File: src/rtl/field_lock_clear.sv
// Playfield lock/line-clear engine: merges a latched 3x3 piece into a 10x10
// field, then removes full rows one scan step at a time, bottom row first.
module field_lock_clear (
  input  logic        clock,
  input  logic        resetn,
  input  logic        lock_req,
  input  logic        clear_req,
  input  logic [0:8]  block,
  input  logic [3:0]  blockX,
  input  logic [3:0]  blockY,
  output logic [0:99] field,
  output logic        busy,
  output logic        done,
  output logic [1:0]  lines_cleared,
  output logic [15:0] total_lines,
  output logic        game_over
);

  typedef enum logic [2:0] {IDLE, MERGE, SCAN, SHIFT, DONE} state_t;

  state_t      r_state, w_next;
  logic [3:0]  r_row;
  logic [1:0]  r_count;
  logic [0:8]  r_block;
  logic [3:0]  r_bx, r_by;
  logic [0:99] r_field;
  logic [1:0]  r_lines;
  logic [15:0] r_total;
  logic        r_go;

  logic [0:99] w_merged, w_shifted;
  logic [15:0] w_full;
  logic        w_row_full;
  logic [16:0] w_sum;

  // Each in-field cell is set when some mask bit lands on it; anything
  // landing past row/col 9 simply matches no cell and is dropped.
  always_comb begin
    w_merged = r_field;
    for (int r = 0; r < 10; r++)
      for (int c = 0; c < 10; c++)
        for (int y = 0; y < 3; y++)
          for (int x = 0; x < 3; x++)
            if (r >= y && c >= x && r_block[y*3+x] &&
                r_by == 4'(r - y) && r_bx == 4'(c - x))
              w_merged[r*10+c] = 1'b1;
  end

  always_comb begin
    w_full = '0;
    for (int r = 0; r < 10; r++)
      w_full[r] = &r_field[r*10 +: 10];
    w_row_full = w_full[r_row];
  end

  always_comb begin
    w_shifted = r_field;
    for (int r = 1; r < 10; r++)
      if (4'(r) <= r_row)
        w_shifted[r*10 +: 10] = r_field[(r-1)*10 +: 10];
    w_shifted[0:9] = '0;
  end

  assign w_sum = {1'b0, r_total} + {15'd0, r_count};

  always_comb begin
    w_next = r_state;
    case (r_state)
      IDLE:    if (lock_req && !clear_req) w_next = MERGE;
      MERGE:   w_next = SCAN;
      SCAN: begin
        if (w_row_full)          w_next = SHIFT;
        else if (r_row == 4'd0)  w_next = DONE;
      end
      SHIFT:   w_next = SCAN;
      DONE:    w_next = IDLE;
      default: w_next = IDLE;
    endcase
  end

  always_ff @(posedge clock or negedge resetn) begin
    if (!resetn) begin
      r_state <= IDLE;
      r_row   <= 4'd9;
      r_count <= 2'd0;
      r_block <= '0;
      r_bx    <= 4'd0;
      r_by    <= 4'd0;
      r_field <= '0;
      r_lines <= 2'd0;
      r_total <= 16'd0;
      r_go    <= 1'b0;
    end else begin
      r_state <= w_next;
      case (r_state)
        IDLE: begin
          if (clear_req) begin
            r_field <= '0;
            r_lines <= 2'd0;
            r_total <= 16'd0;
            r_go    <= 1'b0;
          end else if (lock_req) begin
            r_block <= block;
            r_bx    <= blockX;
            r_by    <= blockY;
          end
        end
        MERGE: begin
          r_field <= w_merged;
          r_row   <= 4'd9;
          r_count <= 2'd0;
        end
        SCAN: begin
          // Pointer stays put on a full row so the row shifted down gets rescanned.
          if (!w_row_full && r_row != 4'd0) r_row <= r_row - 4'd1;
        end
        SHIFT: begin
          r_field <= w_shifted;
          if (r_count != 2'd3) r_count <= r_count + 2'd1;
        end
        DONE: begin
          r_lines <= r_count;
          r_total <= w_sum[16] ? 16'hFFFF : w_sum[15:0];
          r_go    <= r_go | (|r_field[0:9]);
          r_row   <= 4'd9;
        end
        default: ;
      endcase
    end
  end

  assign field         = r_field;
  assign busy          = (r_state != IDLE);
  assign done          = (r_state == DONE);
  assign lines_cleared = r_lines;
  assign total_lines   = r_total;
  assign game_over     = r_go;

endmodule

File: config.mk
export PLATFORM = asap7
export DESIGN_NAME = field_lock_clear
export DESIGN_NICKNAME = d
export VERILOG_FILES = /design/src/rtl/field_lock_clear.sv
export SDC_FILE = /design/constraint.sdc
export NUM_CORES = 1
export LEC_CHECK = 0
export ABC_AREA = 1
export BUFFER_PORTS_ARGS = -buffer_cell BUFx2_ASAP7_75t_R
export CORE_MARGIN = 3
export CORE_UTILIZATION = 45
export CORNER = WC
export CTS_BUF_LIST = BUFx16f_ASAP7_75t_R
export DETAILED_ROUTE_END_ITERATION = 16
export PLACE_DENSITY = 0.76
export SETUP_SLACK_MARGIN = 20.0
export SLEW_MARGIN = 20
export SYNTH_ARGS = -nofsm -noshare
export SYNTH_HDL_FRONTEND = slang
export SYNTH_SLANG_ARGS = --single-unit
File: constraint.sdc
# times in ps, capacitances in fF
create_clock -name clock -period 660 [get_ports clock]
set_input_delay 198 -clock clock [delete_from_list [all_inputs] [get_ports clock]]
set_output_delay 198 -clock clock [all_outputs]
set_load 2 [all_outputs]
==> flow_summary.json <==
{
  "clk_pin_slew_ps": 17,
  "start_util": 0.459,
  "path_cells": "INVx1 -> NOR2x1 -> BUFx6f -> BUFx16f -> BUFx16f -> BUFx2 -> OAI21x1 -> OAI21x1 -> AOI21x1",
  "drt_iter0_markers": 349,
  "slowest_stage": "DFFASRHQNx1",
  "syn_inst": 1353,
  "diodes": 0,
  "gp_congestion": 0.597,
  "startpoint": "r_state[1]$_DFFE_PN0P_",
  "wl_m4_um": 771,
  "drc": 0,
  "required_ps": 709,
  "grt_start_max_net_pins": 78,
  "yosysSeqAreaShare": 0.323,
  "grtUsageTotal": 0.0882,
  "syn_area_per_cell_um2": 0.126,
  "dr_wl_m3_um": 2290,
  "final_common_cell": "INVx1",
  "numPortBuffers": 141,
  "placed_cells": 1735,
  "cts-root-buf": "BUFx16f",
  "worstPathArrival_ps": 659,
  "die_width_um": 25.5,
  "yosys_register_bits": 145,
  "grt_pass1_wl_um": 7220,
  "cts_tree": "built",
  "wl_per_cell_um": 2.75,
  "clockBufferDepth": 2,
  "relSlewSlack": 0.247,
  "timing.rr.start": "r_state[1]$_DFFE_PN0P_",
  "yosys_warnings": 1,
  "power_leakage_nw": 1960,
  "tns_ps": 0,
  "clock_latency_ps": 87,
  "worstMarginPinSlew_ps": 241,
  "rsz0062_at_grt": "false",
  "synth.distinct_cells": 40,
  "finalMaxSlewViolations": 0,
  "grt_pass1_vias": 12000,
  "htreeDepth": 4,
  "whs_ps": 82.5,
  "fmax_mhz": 1640,
  "min_period_over_period": 0.925,
  "finClkSkew_ps": 8.48,
  "finalHoldViolCount": 0,
  "dieHeight_um": 25.5,
  "nets": 1637,
  "vdd_drop_max_mv": 3.27,
  "num_rows": 71,
  "syn2layout_area_growth_pct": 14.7,
  "drv_cap": 0,
  "cp-end-kind": "flop",
  "ios": 142,
  "grt_remaining_overflow": 0,
  "post-route-min-period_ps": 610,
  "synth_area_um2": 170,
  "ys.flop_type": "DFFASRHQNx1",
  "status": "complete, no violations",
  "slowest_delay_ps": 127,
  "path_max_fanout": 27,
  "ys_async_sr_fraction": 1.00,
  "crit_type": "flop to flop",
  "post-dp-hpwl_um": 3800,
  "layout-drive-gt1-share": 0.240,
  "wl_m2_um": 1620,
  "first_pass_iters": 4,
  "final_cells": 1770,
  "dieArea_um2": 648,
  "hold_class": "flop to flop",
  "viasPerCell": 7.91,
  "final_cell_mix": "INVx1 (188), BUFx2 (183), OAI21x1 (170), DFFASRHQNx1 (145), TIEHIx1 (145)",
  "critPathLaunchType": "flop",
  "ant_nets": 0,
  "fp.coreArea_um2": 372,
  "hp-start": "total_lines[9]$_DFFE_PN0P_",
  "setup_violations": 0,
  "cts.sink_count": 145,
  "cts_buffers": 17,
  "fillers": 1962,
  "p_per_area_nw_per_um2": 8380,
  "num_vias": 14000,
  "drt-total-wl_um": 4860
}
## timing repair
| item | CTS | global route |
|---|---|---|
| resized for setup | 0 | 1 |
| endpoints found under the setup margin | 0 | 4 |
| setup buffers | 0 | 0 |
| hold buffers | 0 | 0 |
## power breakdown
part	total (mW)	leakage [nW]	internal, mW	switching [mW]
registers	0.404	324	0.300	0.104
logic	0.983	1490	0.373	0.608
clock network	0.249	143	0.147	0.102
## layer usage
metal,vias up,share of wire,track usage
M4,140,0.16,0.0399
M6,0,0,0
M5,0,0.038,0.0238
M2,7642,0.33,0.197
M3,1224,0.47,0.170
M1,4989,-,-
M7,-,0,0
## sequential cells by signal, summed over array words and instances, names as in the netlist
name,cells
field,100
game_over,1
r_by,4
r_bx,4
r_count,2
r_row,4
lines_cleared,2
r_state,3
total_lines,16
r_block,9
## area by class of cell
| class | count | area (um^2) | area share |
|---|---|---|---|
| Multi-Input combinational cell | 913 | 98.8 | 0.506 |
| Timing Repair Buffer | 195 | 15.4 | 0.0786 |
| Inverter | 198 | 8.91 | 0.0456 |
| Tap cell | 142 | 4.14 | 0.0212 |
| Tie cell | 145 | 6.34 | 0.0325 |
| Sequential cell | 145 | 55.0 | 0.281 |
| Clock buffer | 17 | 5.45 | 0.0279 |
| Clock inverter | 15 | 1.37 | 0.00701 |
## synthesized netlist by cell type (2+ instances only)
cell	count	area, um^2
AND4x1	9	0.919
NAND2x2	3	0.437
AND2x2	34	2.97
OR3x1	6	0.525
AND2x4	2	0.292
NAND2x1	114	9.97
BUFx2	78	5.69
DFFASRHQNx1	145	55.0
NOR2x2	2	0.292
NAND3x1	20	3.21
INVx1	191	8.35
AO21x1	76	6.65
XOR2x2	7	1.12
AOI221x1	7	1.43
OAI21x1	170	19.8
AND3x1	30	2.62
AOI21x1	113	13.2
OA211x2	65	7.58
BUFx3	9	0.787
OA21x2	37	3.78
AO32x1	20	2.33
OAI22x1	43	6.27
BUFx6f	8	1.17
NOR2x1	116	10.1
INVx2	6	0.350
AOI211x1	2	0.350
NOR3x1	4	0.642
AO22x1	21	2.76
OR4x1	3	0.306
AND5x1	2	0.233
## path summary, 6_finish.rpt
check                      cells past startpoint                          to  slack [ps]
max                                            9       field[22]$_DFFE_PN0P_          50
min                                            1  total_lines[9]$_DFFE_PN0P_          82
max reg2reg                                    9       field[22]$_DFFE_PN0P_          50
min reg2reg                                    1  total_lines[9]$_DFFE_PN0P_          82
max in group asynchronous                      3       field[33]$_DFFE_PN0P_         334
min in group asynchronous                      1         r_by[3]$_DFFE_PN0P_         109
## worst max-delay path: cells and delay by family (launching register included)
kind                   cells  cell delay [ps]
AOI/OAI and AO/OA          3               72
and+or+nand+nor            1               49
DFF                        1              127
buffers and inverters      5              289
## cell families (layout without fill, tap and decap cells)
family                   Yosys count  after routing  synth area share
AO/OA/AOI/OAI                    556            556             0.378
AND/OR/NAND/NOR                  348            348             0.193
buffers and inverters            294            425            0.0975
flip-flops                       145            145             0.323
XOR/XNOR                           8              8           0.00753
adder cells (fa/ha/maj)            1              1           0.00120
other                              1            145          0.000257
## metrics by stage
stage / util / worst slack (ps) / power, mW / cell area [um^2]
floorplan: - / 52.2 / 1.19 / 177
global placement: 0.504 / 48.7 / 1.37 / 187
detailed placement: 0.504 / 39.8 / 1.39 / 187
CTS: 0.523 / 34.7 / 1.63 / 194
global route: 0.526 / 34.5 / 1.70 / 195
finish: 0.526 / 49.6 / 1.64 / 195
(Power assumes the default switching activity.)
